File: config.mk
export PLATFORM = asap7
export DESIGN_NAME = tv80_membridge_flat
export DESIGN_NICKNAME = d
export VERILOG_FILES = /design/src/rtl/tv80_membridge_if.sv /design/src/rtl/tv80_membridge.sv /design/src/flat_wrapper.sv
export SDC_FILE = /design/constraint.sdc
export NUM_CORES = 1
export LEC_CHECK = 0
export ABC_AREA = 0
export BUFFER_PORTS_ARGS = -buffer_cell BUFx4_ASAP7_75t_R
export CORE_MARGIN = 2
export CORE_UTILIZATION = 45
export CORNER = WC
export CTS_CLUSTER_DIAMETER = 15
export DETAILED_ROUTE_END_ITERATION = 8
export PLACE_DENSITY = 0.7
export SKIP_LAST_GASP = 1
export SLEW_MARGIN = 30
export SYNTH_ARGS = -nofsm -noshare
export SYNTH_HDL_FRONTEND = slang
export SYNTH_SLANG_ARGS = --single-unit
File: constraint.sdc
# times in ps, capacitances in fF
create_clock -name clk -period 1290 [get_ports clk]
set_clock_uncertainty 20 [all_clocks]
set_input_delay 64.5 -clock clk [delete_from_list [all_inputs] [get_ports clk]]
set_output_delay 64.5 -clock clk [all_outputs]
set_load 2 [all_outputs]
File: src/rtl/tv80_membridge_if.sv
`default_nettype none
// ============================================================================
// Module   : tv80_membridge_if
// Brief    : TV80 CPU bus plus request/ack backend bundle for tv80_membridge.
// Revision : 1.0
// ============================================================================
interface tv80_membridge_if;
    logic        mreq_n;
    logic        iorq_n;
    logic        rd_n;
    logic        wr_n;
    logic        m1_n;
    logic [15:0] A;
    logic [7:0]  cpu_dout;
    logic [7:0]  cpu_di;
    logic        wait_n;
    logic        bk_req;
    logic [15:0] bk_addr;
    logic [7:0]  bk_wdata;
    logic        bk_we;
    logic        bk_io;
    logic        bk_ack;
    logic [7:0]  bk_rdata;
    logic [7:0]  int_vec;
    logic        err;

    // Bridge view
    modport slave (
        input  mreq_n, iorq_n, rd_n, wr_n, m1_n, A, cpu_dout,
        input  bk_ack, bk_rdata, int_vec,
        output cpu_di, wait_n, bk_req, bk_addr, bk_wdata, bk_we, bk_io, err
    );

    // CPU + backend environment view
    modport master (
        output mreq_n, iorq_n, rd_n, wr_n, m1_n, A, cpu_dout,
        output bk_ack, bk_rdata, int_vec,
        input  cpu_di, wait_n, bk_req, bk_addr, bk_wdata, bk_we, bk_io, err
    );
endinterface
`default_nettype wire

File: src/rtl/tv80_membridge.sv
`default_nettype none
// ============================================================================
// Module   : tv80_membridge
// Brief    : Turns TV80 memory/IO cycles into level requests on a backend,
//            holding the CPU in wait states until ack, minimum wait or timeout.
// Revision : 1.0
// ============================================================================
module tv80_membridge #(
    parameter int MIN_WAIT = 0,
    parameter int TIMEOUT  = 255
) (
    input logic             clk,
    input logic             reset,
    tv80_membridge_if.slave bus
);
    typedef enum logic [1:0] {
        IDLE    = 2'd0,
        REQ     = 2'd1,
        STRETCH = 2'd2,
        DONE    = 2'd3
    } state_t;

    localparam logic [7:0] c_CNT_MAX    = 8'hFF;
    localparam logic [7:0] c_ABORT_DATA = 8'hFF;

    state_t      r_state, w_state_nxt;
    logic [7:0]  r_cnt, w_cnt_nxt, w_cnt_inc;
    logic        r_bk_req, w_bk_req_nxt;
    logic [15:0] r_bk_addr, w_bk_addr_nxt;
    logic [7:0]  r_bk_wdata, w_bk_wdata_nxt;
    logic        r_bk_we, w_bk_we_nxt;
    logic        r_bk_io, w_bk_io_nxt;
    logic [7:0]  r_cpu_di, w_cpu_di_nxt;
    logic        r_err, w_err_nxt;
    logic        w_intack, w_access, w_min_met, w_timeout;

    // Decisions use the post-increment count so "reaches N" means this edge.
    always_comb begin
        w_intack  = !bus.m1_n && !bus.iorq_n;
        w_access  = (!bus.mreq_n || !bus.iorq_n) && (!bus.rd_n || !bus.wr_n) && !w_intack;
        w_cnt_inc = (r_cnt == c_CNT_MAX) ? r_cnt : r_cnt + 8'd1;
        w_min_met = int'(w_cnt_inc) >= MIN_WAIT;
        w_timeout = int'(w_cnt_inc) == TIMEOUT;
    end

    always_comb begin
        w_state_nxt    = r_state;
        w_cnt_nxt      = r_cnt;
        w_bk_req_nxt   = r_bk_req;
        w_bk_addr_nxt  = r_bk_addr;
        w_bk_wdata_nxt = r_bk_wdata;
        w_bk_we_nxt    = r_bk_we;
        w_bk_io_nxt    = r_bk_io;
        w_cpu_di_nxt   = r_cpu_di;
        w_err_nxt      = 1'b0;
        case (r_state)
            IDLE: begin
                if (w_access) begin
                    w_bk_addr_nxt  = bus.A;
                    w_bk_wdata_nxt = bus.cpu_dout;
                    w_bk_we_nxt    = !bus.wr_n;
                    w_bk_io_nxt    = !bus.iorq_n;
                    w_bk_req_nxt   = 1'b1;
                    w_cnt_nxt      = '0;
                    w_state_nxt    = REQ;
                end else if (w_intack) begin
                    w_cpu_di_nxt = bus.int_vec;
                    w_state_nxt  = DONE;
                end
            end
            REQ: begin
                w_cnt_nxt = w_cnt_inc;
                // An ack landing on the timeout cycle still counts as success.
                if (bus.bk_ack) begin
                    w_bk_req_nxt = 1'b0;
                    if (!r_bk_we) w_cpu_di_nxt = bus.bk_rdata;
                    w_state_nxt = w_min_met ? DONE : STRETCH;
                end else if (w_timeout) begin
                    w_bk_req_nxt = 1'b0;
                    w_cpu_di_nxt = c_ABORT_DATA;
                    w_err_nxt    = 1'b1;
                    w_state_nxt  = DONE;
                end
            end
            STRETCH: begin
                w_cnt_nxt = w_cnt_inc;
                if (w_min_met) w_state_nxt = DONE;
            end
            DONE: begin
                if (bus.mreq_n && bus.iorq_n) w_state_nxt = IDLE;
            end
            default: w_state_nxt = IDLE;
        endcase
    end

    always_ff @(posedge clk or posedge reset) begin
        if (reset) begin
            r_state    <= IDLE;
            r_cnt      <= '0;
            r_bk_req   <= 1'b0;
            r_bk_addr  <= '0;
            r_bk_wdata <= '0;
            r_bk_we    <= 1'b0;
            r_bk_io    <= 1'b0;
            r_cpu_di   <= '0;
            r_err      <= 1'b0;
        end else begin
            r_state    <= w_state_nxt;
            r_cnt      <= w_cnt_nxt;
            r_bk_req   <= w_bk_req_nxt;
            r_bk_addr  <= w_bk_addr_nxt;
            r_bk_wdata <= w_bk_wdata_nxt;
            r_bk_we    <= w_bk_we_nxt;
            r_bk_io    <= w_bk_io_nxt;
            r_cpu_di   <= w_cpu_di_nxt;
            r_err      <= w_err_nxt;
        end
    end

    // Combinational so the CPU is stalled in the very first strobe-low cycle.
    assign bus.wait_n   = reset || !((w_access || w_intack) && (r_state != DONE));
    assign bus.bk_req   = r_bk_req;
    assign bus.bk_addr  = r_bk_addr;
    assign bus.bk_wdata = r_bk_wdata;
    assign bus.bk_we    = r_bk_we;
    assign bus.bk_io    = r_bk_io;
    assign bus.cpu_di   = r_cpu_di;
    assign bus.err      = r_err;
endmodule
`default_nettype wire
File: src/flat_wrapper.sv
// flat-port wrapper written by rule: the top's interface ports become plain ports
module tv80_membridge_flat 
#(
    parameter int MIN_WAIT = 0,
    parameter int TIMEOUT  = 255
)
  (clk, reset, bus_mreq_n, bus_iorq_n, bus_rd_n, bus_wr_n, bus_m1_n, bus_A, bus_cpu_dout, bus_bk_ack, bus_bk_rdata, bus_int_vec, bus_cpu_di, bus_wait_n, bus_bk_req, bus_bk_addr, bus_bk_wdata, bus_bk_we, bus_bk_io, bus_err);
  tv80_membridge_if bus_i ();
  input logic clk;
  input logic reset;
  input wire logic [$bits(bus_i.mreq_n)-1:0] bus_mreq_n;
  input wire logic [$bits(bus_i.iorq_n)-1:0] bus_iorq_n;
  input wire logic [$bits(bus_i.rd_n)-1:0] bus_rd_n;
  input wire logic [$bits(bus_i.wr_n)-1:0] bus_wr_n;
  input wire logic [$bits(bus_i.m1_n)-1:0] bus_m1_n;
  input wire logic [$bits(bus_i.A)-1:0] bus_A;
  input wire logic [$bits(bus_i.cpu_dout)-1:0] bus_cpu_dout;
  input wire logic [$bits(bus_i.bk_ack)-1:0] bus_bk_ack;
  input wire logic [$bits(bus_i.bk_rdata)-1:0] bus_bk_rdata;
  input wire logic [$bits(bus_i.int_vec)-1:0] bus_int_vec;
  output wire logic [$bits(bus_i.cpu_di)-1:0] bus_cpu_di;
  output wire logic [$bits(bus_i.wait_n)-1:0] bus_wait_n;
  output wire logic [$bits(bus_i.bk_req)-1:0] bus_bk_req;
  output wire logic [$bits(bus_i.bk_addr)-1:0] bus_bk_addr;
  output wire logic [$bits(bus_i.bk_wdata)-1:0] bus_bk_wdata;
  output wire logic [$bits(bus_i.bk_we)-1:0] bus_bk_we;
  output wire logic [$bits(bus_i.bk_io)-1:0] bus_bk_io;
  output wire logic [$bits(bus_i.err)-1:0] bus_err;
  assign bus_i.mreq_n = bus_mreq_n;
  assign bus_i.iorq_n = bus_iorq_n;
  assign bus_i.rd_n = bus_rd_n;
  assign bus_i.wr_n = bus_wr_n;
  assign bus_i.m1_n = bus_m1_n;
  assign bus_i.A = bus_A;
  assign bus_i.cpu_dout = bus_cpu_dout;
  assign bus_i.bk_ack = bus_bk_ack;
  assign bus_i.bk_rdata = bus_bk_rdata;
  assign bus_i.int_vec = bus_int_vec;
  assign bus_cpu_di = bus_i.cpu_di;
  assign bus_wait_n = bus_i.wait_n;
  assign bus_bk_req = bus_i.bk_req;
  assign bus_bk_addr = bus_i.bk_addr;
  assign bus_bk_wdata = bus_i.bk_wdata;
  assign bus_bk_we = bus_i.bk_we;
  assign bus_bk_io = bus_i.bk_io;
  assign bus_err = bus_i.err;
  tv80_membridge #(.MIN_WAIT(MIN_WAIT), .TIMEOUT(TIMEOUT)) u_core (.clk(clk), .reset(reset), .bus(bus_i));
endmodule
==> results of run 1 <==
==> layer usage <==
layer,part of all wire [%],GRT usage (%)
M6,0,0
M7,0,0
M5,6.0,2.67
M2,38,13.0
M4,8.9,2.37
M3,47,11.8
==> cells in the final DEF (no fill, tap or decap), drive strengths merged, types with 4 or more instances in the layout <==
cell type,instances
AND2,4
AO21,5
AOI21,8
BUF,127
DFFASRHQN,46
INV,51
NAND2,27
NOR2,8
OA21,51
OR3,10
OR4,8
TIEHI,46
==> registers in the layout (all words and copies together), names as in the netlist <==
name and cells:
u_core.bus.cpu_di 8, u_core.bus.err 1, u_core.bus.bk_we 1, u_core.r_state 2, u_core.bus.bk_req 1, u_core.bus.bk_wdata 8
u_core.bus.bk_io 1, u_core.r_cnt 8, u_core.bus.bk_addr 16
==> cell type report <==
type | count | area (µm²)
Clock buffer | 7 | 0.744
Clock inverter | 1 | 0.0875
Fill cell | 416 | 25.6
Inverter | 50 | 2.23
Multi-Input combinational cell | 139 | 14.1
Sequential cell | 46 | 17.4
Tap cell | 64 | 1.87
Tie cell | 46 | 2.01
Timing Repair Buffer | 120 | 11.5
==> cells by family after synthesis <==
kind of cell	Yosys count
other	1
buffers and inverters	64
and+or+nand+nor	65
DFF	46
AOI/OAI and AO/OA	74
==> power groups by stage <==
stage	clock network (mW)	logic, mW	registers [mW]
6_report	0.0187	0.0782	0.0653
2_1_floorplan	0	0.0513	0.0640
4_1_cts	0.0189	0.0794	0.0654
3_3_place_gp	0	0.0767	0.0663
5_1_grt	0.0200	0.0827	0.0665
3_5_place_dp	0	0.0780	0.0664
==> what timing repair did <==
item / CTS / global route
hold endpoints to repair: 36 / 1
setup buffers: 0 / 0
hold buffers: 28 / 1
endpoints found under the setup margin: 0 / 0
==> worst max-delay path, delay by kind of cell, from the launching register on <==
| family | cells | cell delay, ps |
|---|---|---|
| AOI/OAI and AO/OA | 3 | 196 |
| and+or+nand+nor | 2 | 149 |
| DFF | 1 | 146 |
==> worst max-delay path by stage <==
stage	start	endpoint	slack, ps	cells past startpoint
2_1_floorplan	u_core.r_cnt[2]$_DFFE_PP0P_	u_core.r_state[1]$_DFFE_PP0P_	790	8
3_5_place_dp	u_core.r_cnt[0]$_DFFE_PP0P_	u_core.bus.cpu_di[5]$_DFFE_PP0P_	764	5
5_1_grt	u_core.r_cnt[0]$_DFFE_PP0P_	u_core.bus.cpu_di[3]$_DFFE_PP0P_	737	5
3_3_place_gp	u_core.r_state[0]$_DFFE_PP0P_	u_core.bus.bk_addr[3]$_DFFE_PP0P_	695	4
6_report	u_core.r_cnt[0]$_DFFE_PP0P_	u_core.bus.cpu_di[3]$_DFFE_PP0P_	753	5
4_1_cts	u_core.r_cnt[0]$_DFFE_PP0P_	u_core.bus.cpu_di[3]$_DFFE_PP0P_	752	5
==> metrics by stage <==
step	util [%]	instances
floorplan	-	295
global placement	61.3	431
detailed placement	62.2	436
CTS	66.0	472
global route	66.1	473
finish	66.1	473
==> out/summary.txt, run 1 <==
Req. time, crit path: 1330 ps
WL M4: 72 µm
share of the synthesized area in the top cell type: 49.8%
sequential-to-total area share from yosys stat: 49.8%
Worst-path clk slew: 63 ps
total track usage: 6.10%
CP max FO: 10
P_leak: 511 nW
Place WS: 764 ps
number of routed nets with antenna violations: 0
Tightest Pin Transition: 163 ps
power share of the clock group: 11.5%
final hold slack: 12.6 ps
Tcrit/Tclk final: 41.6%
vias in the first global route: 2691
simple logic cell fraction of the synthesized area: 17.3%
Initial Util: 46.4%
count of final max-slew check failures: 0
via density per instance: 5.83
largest family of logic cells by synthesized area: compound AO/OA/AOI/OAI gates
die area: 164 µm²
fmax: 1.86 GHz
pwr dens: 3250 nW/µm²
post-synth top area cell: DFFASRHQNx1
reg2reg start: u_core.r_cnt[0]$_DFFE_PP0P_
ys flop type: DFFASRHQNx1
Sw Ratio: 33.0%
count leader, synth: OA21x2
Core ar.: 75.6 µm²
Yosys warning count: 1
Synth top cells by count: OA21x2, INVx1, DFFASRHQNx1
# H-tree levels: 2
Area contributors post-synth: DFFASRHQNx1, OA21x2, NAND2x1
status: finished, final reports clean
FF-to-FF path depth: 5
largest net degree at the start of global routing: 37
kind of critical path: reg -> reg
WHS Path Cells: 3
WL/cell: 1.71 µm
M3 routed WL: 379 µm
final period demand of the worst path: 537 ps
mean area per synthesized cell: 0.140 µm²
drt drc: 0
cell area after layout: 50.0 µm²
Setup crit start kind: flop
min setup slack post-route: 753 ps
total CTS buffers: 5
CTS Root Cell: BUFx2
Top Ports: 85
Fin. Hold Viols: 0
drt pass-1 iters: 2
post-CTS sizing: 0
row cnt: 32
Worst R2R End: u_core.bus.cpu_di[3]$_DFFE_PP0P_
RSZ-0062 raised after global routing: no
GRT overflow: 0
crit end category: flop
clock sinks: 46
chip height: 12.8 µm
die span in x: 12.8 µm
TNS Setup: 0 ps
Cell Area, Synth: 35.0 µm²
Layout Area Growth over Synthesis: 42.6%
Psw: 0.0535 mW
XOR/XNOR Fraction of Synth Area: 0%
min-delay src: bus_mreq_n
clock latency on the worst-skew pair: 84 ps
Port Buffers: 84
Critical Path AT: 577 ps
Starting DRT DRC Count: 77
crit-path cells: OR5x1, OA33x2, OA211x2, NOR2x2, OA21x2
Comb power frac: 48.2%
Register-to-Register Setup Slack: 753 ps
count of mapped cells out of synthesis: 250
register bit total from synthesis: 46
Total Wirelength: 810 µm
first-pass GRT wire length: 1320 µm
Power Total: 0.162 mW
nets: 456
Unique masters post-synth: 28
Setup Viol. Count Final: 0
compound-gate portion of the synthesized area: 22.9%
via count: 2757
Largest stage delay, worst path: 146 ps
CTS Buffer Depth: 2
dpl hpwl: 640 µm
Sequential Power Share: 40.2%
share of post-route cells with drive strength above 1: 47.7%
Async S/R FF share, synth: 100%
TritonCTS clock tree: built
Min-Delay Path Class: in -> reg
Slowest cell on crit path: DFFASRHQNx1
global placement routability congestion: 0.555
Max-Cap Viols: 0
Slew Limit Headroom: 49.1%
diode count: 0
Power Internal: 0.108 mW
Endpoint, Worst Hold: u_core.r_state[0]$_DFFE_PP0P_
worst vdd ir: 0.00110 V
M2 wire length: 309 µm
DP Area: 47.0 µm²
adder-cell area share of the yosys netlist: 0%
Power figures use the tool's default switching activity.
==> run 2, diff against run 1 <==
--- a/config.mk
+++ b/config.mk
@@ -5,14 +5,14 @@
 export SDC_FILE = /design/constraint.sdc
 export NUM_CORES = 1
 export LEC_CHECK = 0
-export ABC_AREA = 0
+export ABC_AREA = 1
 export BUFFER_PORTS_ARGS = -buffer_cell BUFx4_ASAP7_75t_R
 export CORE_MARGIN = 2
 export CORE_UTILIZATION = 45
 export CORNER = WC
 export CTS_CLUSTER_DIAMETER = 15
 export DETAILED_ROUTE_END_ITERATION = 8
-export PLACE_DENSITY = 0.7
+export PLACE_DENSITY = 0.69
 export SKIP_LAST_GASP = 1
 export SLEW_MARGIN = 30
 export SYNTH_ARGS = -nofsm -noshare
==> constraint.sdc (replaced) <==
# times in ps, capacitances in fF
create_clock -name clk -period 507 [get_ports clk]
set_clock_uncertainty 20 [all_clocks]
set_input_delay 25.35 -clock clk [delete_from_list [all_inputs] [get_ports clk]]
set_output_delay 25.35 -clock clk [all_outputs]
set_load 2 [all_outputs]
==> out/summary.txt, run 2 <==
Cell Area, Synth: 38.0 µm²
P_leak: 589 nW
DP Area: 50.8 µm²
global placement routability congestion: 0.554
clock latency on the worst-skew pair: 84 ps
largest net degree at the start of global routing: 40
number of routed nets with antenna violations: 0
first-pass GRT wire length: 1530 µm
row cnt: 33
via count: 3203
Synth top cells by count: INVx1, DFFASRHQNx1, NOR2x1
Core ar.: 81.3 µm²
max reg flops: 16
commonest non-fill, non-tap cells in the layout: BUFx2, BUFx4, INVx1
dpl hpwl: 678 µm
Fin. Hold Viols: 0
commonest non-fill, non-tap cell in the layout: BUFx2
drt pass-1 iters: 4
status: finished, final reports clean
Most Crowded Layer GR: M3
fillers: 410
Setup crit start kind: flop
WHS Path Cells: 4
die area: 174 µm²
CP max FO: 10
total track usage: 6.62%
WL/cell: 1.64 µm
die span in x: 13.2 µm
fin util: 72.6%
Starting DRT DRC Count: 93
M3 Use GR: 13.5%
CTS Buffer Depth: 2
crit end category: flop
count of final max-slew check failures: 0
Area contributors post-synth: DFFASRHQNx1, NOR2x1, AO21x1
Yosys warning count: 1
kind of critical path: reg -> reg
chip height: 13.2 µm
Sw Ratio: 40.0%
Slew Limit Headroom: 39.0%
final period demand of the worst path: 485 ps
Tcrit/Tclk final: 95.6%
Req. time, crit path: 543 ps
drt drc: 0
Total Wirelength: 952 µm
Async S/R FF share, synth: 100%
vias in the first global route: 3174
Critical Path AT: 521 ps
Min-Delay Path Class: in -> reg
Sequential Power Share: 31.3%
Max-Cap Viols: 0
grt M2 use: 12.4%
sequential-to-total area share from yosys stat: 45.9%
GRT overflow: 0
Power Internal: 0.338 mW
final hold slack: 9.51 ps
worst vdd ir: 0.00284 V
Top Ports: 85
count leader, synth: INVx1
share of the synthesized area in the top cell type: 45.9%
Comb power frac: 60.2%
TritonCTS clock tree: built
count of mapped cells out of synthesis: 270
share of post-route cells with drive strength above 1: 47.7%
diode count: 0
Initial Util: 46.7%
fmax: 2.06 GHz
Setup Viol. Count Final: 0
Tightest Pin Transition: 195 ps
# H-tree levels: 2
M4 GRT Util: 4.12%
total CTS buffers: 5
cell area after layout: 59.1 µm²
register bit total from synthesis: 46
FF-to-FF path depth: 9
power share of the clock group: 8.5%
Psw: 0.225 mW
nets: 561
pwr dens: 9550 nW/µm²
ys flop type: DFFASRHQNx1
post-synth top area cell: DFFASRHQNx1
Layout Area Growth over Synthesis: 55.4%
Port Buffers: 84
clock sinks: 46
Worst-path clk slew: 64 ps
TNS Setup: 0 ps
mean area per synthesized cell: 0.141 µm²
Unique masters post-synth: 24
via density per instance: 5.52
CTS Root Cell: BUFx2
==> run 2: cell types whose count changed in the layout (fill, tap and decap cells not counted), sizes merged, moves of 4 or more <==
cell   previous run  this run
AO21              5        32
AOI21             8         4
BUF             127       206
INV              51        58
NAND2            27        17
NAND3             0        11
NOR2              8        43
OA21             51         5
OA22              0         8
OAI21             0        20
OR3              10         1
OR4               8         0
==> run 2: repair_timing <==
action | 4_1_cts | 5_1_grt
setup buffers | 0 | 2
endpoints found under the hold margin | 67 | 12
hold buffers | 88 | 12
gates resized for setup | 0 | 0
setup endpoints to repair | 0 | 8
==> run 2: logic make-up after synthesis <==
kind of cell | share of synthesized area (%)
and+or+nand+nor | 22.9
DFF | 45.9
other | 0.115
buffers and inverters | 8.52
AOI/OAI and AO/OA | 21.3
xor gates and xnor gates | 1.27
==> run 2: power by group through the flow <==
| stage | combinational (mW) | sequential [mW] | clock, mW |
|---|---|---|---|
| final | 0.340 | 0.177 | 0.0477 |
| after global routing | 0.357 | 0.180 | 0.0515 |
| after detailed placement | 0.309 | 0.179 | 0 |
| after CTS | 0.336 | 0.177 | 0.0488 |
| after floorplan | 0.217 | 0.177 | 0 |
| after global placement | 0.305 | 0.178 | 0 |
==> run 2: worst max-delay path, cell delays in order (launching register included) <==
cell and delay [ps]:
DFFASRHQNx1 126, NOR2x2 49, NAND2x1 41, XOR2x2 49, AOI21x1 20, NOR2x1 24, AOI21x1 22, BUFx3 49
OAI21x1 29, NAND2x2 25
==> run 2: routing by layer <==
metal / vias up / wire, µm
M1: 1284 / -
M2: 1715 / 315
M3: 161 / 466
M4: 43 / 124
M5: 0 / 45
M6: 0 / 0
M7: - / 0
==> run 2: through the flow <==
| stage | setup WS [ps] | std cells | power [mW] |
|---|---|---|---|
| finish | 22.3 | 580 | 0.564 |
| global route | -0.358 | 580 | 0.589 |
| CTS | 16.4 | 566 | 0.561 |
| detailed placement | 28.5 | 470 | 0.488 |
| global placement | 38.1 | 470 | 0.484 |
| floorplan | 17.9 | 315 | 0.394 |
==> run 2: final timing paths <==
check                                         startpoint                                 end  slack [ps]
setup / recovery             u_core.r_cnt[1]$_DFFE_PP0P_    u_core.bus.cpu_di[4]$_DFFE_PP0P_          22
hold / removal                           bus_cpu_dout[5]  u_core.bus.bk_wdata[5]$_DFFE_PP0P_          10
setup reg to reg             u_core.r_cnt[1]$_DFFE_PP0P_    u_core.bus.cpu_di[4]$_DFFE_PP0P_          22
hold reg to reg            u_core.bus.bk_req$_DFFE_PP0P_       u_core.bus.bk_req$_DFFE_PP0P_          76
max in group asynchronous                          reset    u_core.bus.cpu_di[2]$_DFFE_PP0P_         298
min in group asynchronous                          reset  u_core.bus.bk_wdata[4]$_DFFE_PP0P_          24
==> run 2: cell type report <==
type	count	area, µm²	share of cell area, %
tie cells	46	2.01	3.41
multi-input cells	158	17.3	29.3
clock inverters	1	0.0875	0.148
clock buffers	7	0.744	1.26
repair buffers	199	17.0	28.9
inverters	57	2.52	4.27
well taps	66	1.92	3.26
flip-flops and latches	46	17.4	29.5
==> run 3, diff against run 2 <==
--- a/config.mk
+++ b/config.mk
@@ -12,9 +12,10 @@
 export CORNER = WC
 export CTS_CLUSTER_DIAMETER = 15
 export DETAILED_ROUTE_END_ITERATION = 8
-export PLACE_DENSITY = 0.69
+export PLACE_DENSITY_LB_ADDON = 0.2
 export SKIP_LAST_GASP = 1
 export SLEW_MARGIN = 30
 export SYNTH_ARGS = -nofsm -noshare
 export SYNTH_HDL_FRONTEND = slang
 export SYNTH_SLANG_ARGS = --single-unit
+export TNS_END_PERCENT = 10
==> out/summary.txt, run 3 (synthesized netlist as in run 2, its figures left out) <==
die span in x: 13.2 µm
status: finished, final reports clean
DP Cell Count: 470
fillers: 367
pwr dens: 9310 nW/µm²
worst vdd ir: 0.00366 V
via count: 3191
Slew Limit Headroom: 39.5%
Top Ports: 85
TNS Setup: 0 ps
chip height: 13.2 µm
Initial Util: 46.7%
Req. time, crit path: 542 ps
Starting DRT DRC Count: 42
WL/cell: 1.58 µm
global placement routability congestion: 0.559
drt pass-1 iters: 3
Fin. Hold Viols: 0
RSZ-0062 raised after global routing: no
TritonCTS clock tree: built
number of routed nets with antenna violations: 0
Non-Filler Instances: 581
dpl hpwl: 646 µm
Worst-path clk slew: 66 ps
Max-Cap Viols: 0
cell area after layout: 59.1 µm²
CP most frequent cell: AOI21x1
min setup slack post-route: 20.1 ps
P_leak: 589 nW
Register-to-Register Setup Slack: 20 ps
clock latency on the worst-skew pair: 84 ps
Tcrit/Tclk final: 96.0%
final period demand of the worst path: 487 ps
diode count: 0
fmax: 2.05 GHz
Critical Path AT: 522 ps
# H-tree levels: 2
vias in the first global route: 3121
DP Area: 50.8 µm²
min-delay src: bus_bk_ack
critical path launch point: u_core.r_cnt[0]$_DFFE_PP0P_
GRT overflow: 0
Min-Delay Path Class: in -> reg
CP max FO: 10
nets: 562
drt drc: 0
crit-path cells: NOR2x2, NAND2x1, XOR2x2, AOI21x1, NOR2x1, AOI21x1, BUFx3, OAI21x1, NAND2x2
Setup Viol. Count Final: 0
Layout Area Growth over Synthesis: 55.6%
FF-to-FF path depth: 9
total CTS buffers: 5
Slowest cell on crit path: DFFASRHQNx1
row cnt: 33
Place WS: 26.6 ps
max reg flops: 16
commonest non-fill, non-tap cells in the layout: BUFx2, BUFx4, INVx1
Port Buffers: 84
Setup crit start kind: flop
share of post-route cells with drive strength above 1: 47.8%
kind of critical path: reg -> reg
count of final max-slew check failures: 0
total track usage: 6.26%
Total Wirelength: 918 µm
crit end category: flop
Core ar.: 81.3 µm²
CTS Root Cell: BUFx2
commonest non-fill, non-tap cell in the layout: BUFx2
CTS Buffer Depth: 2
die area: 174 µm²
largest net degree at the start of global routing: 36
clock sinks: 46
WHS Path Cells: 5
Tightest Pin Transition: 193 ps
via density per instance: 5.49
reg2reg start: u_core.r_cnt[0]$_DFFE_PP0P_
Largest stage delay, worst path: 125 ps
first-pass GRT wire length: 1460 µm
## run 3: cell count changes in the layout (fill, tap and decap cells not counted)
cell and change:
BUFx2 +1
## run 3: metrics by stage
stage | total power, mW | hold slack [ps] | utilization [%]
6_report | 0.550 | 4.20 | 72.7
5_1_grt | 0.574 | 2.79 | 72.7
4_1_cts | 0.546 | 0.403 | 70.2
3_5_place_dp | 0.486 | 53.8 | 62.5
3_3_place_gp | 0.483 | 53.4 | 62.5
2_1_floorplan | 0.394 | 15.9 | -
## run 3: power breakdown
group / leakage (nW) / internal [mW] / switching [mW]
Clock: 13.7 / 0.0205 / 0.0274
Combinational: 469 / 0.165 / 0.162
Sequential: 107 / 0.144 / 0.0314
## run 3: worst paths after layout
path                                                 endpoint
max in group asynchronous  u_core.bus.bk_addr[13]$_DFFE_PP0P_
setup / recovery             u_core.bus.cpu_di[2]$_DFFE_PP0P_
hold / removal                       u_core.bus.err$_DFF_PP0_
min in group asynchronous        u_core.bus.bk_io$_DFFE_PP0P_
hold reg to reg                 u_core.bus.bk_req$_DFFE_PP0P_
setup reg to reg             u_core.bus.cpu_di[2]$_DFFE_PP0P_
## run 3: final cells by class
type	instances	area [µm²]	share of cell area, %
Multi-Input combinational cell	158	17.3	29.2
Clock buffer	7	0.744	1.26
Timing Repair Buffer	200	17.1	28.9
Sequential cell	46	17.4	29.5
Inverter	57	2.52	4.27
Tie cell	46	2.01	3.40
Clock inverter	1	0.0875	0.148
Tap cell	66	1.92	3.25
## run 3: per-layer routing
layer / routed length (µm) / vias up / global-route usage [%] / part of all wire [%]
M4: 112 / 52 / 4.12 / 12
M2: 296 / 1681 / 11.5 / 32
M1: - / 1286 / - / -
M3: 460 / 172 / 12.7 / 50
M6: 0 / 0 / 0 / 0
M7: 0 / - / 0 / 0
M5: 49 / 0 / 2.34 / 5.3
## run 3: critical path: cells and delay by family, from the launching register on
kind                      cells  cell delay [ps]
buffers and inverters         1               50
AOI/OAI and AO/OA             3               71
and+or+nand+nor               4              140
DFF                           1              125
xor gates and xnor gates      1               49
## run 3: what timing repair did
action | 4_1_cts | 5_1_grt
hold endpoints to repair | 65 | 25
setup endpoints to repair | 0 | 9
setup buffers | 0 | 3
gates resized for setup | 0 | 0
hold buffers | 75 | 25
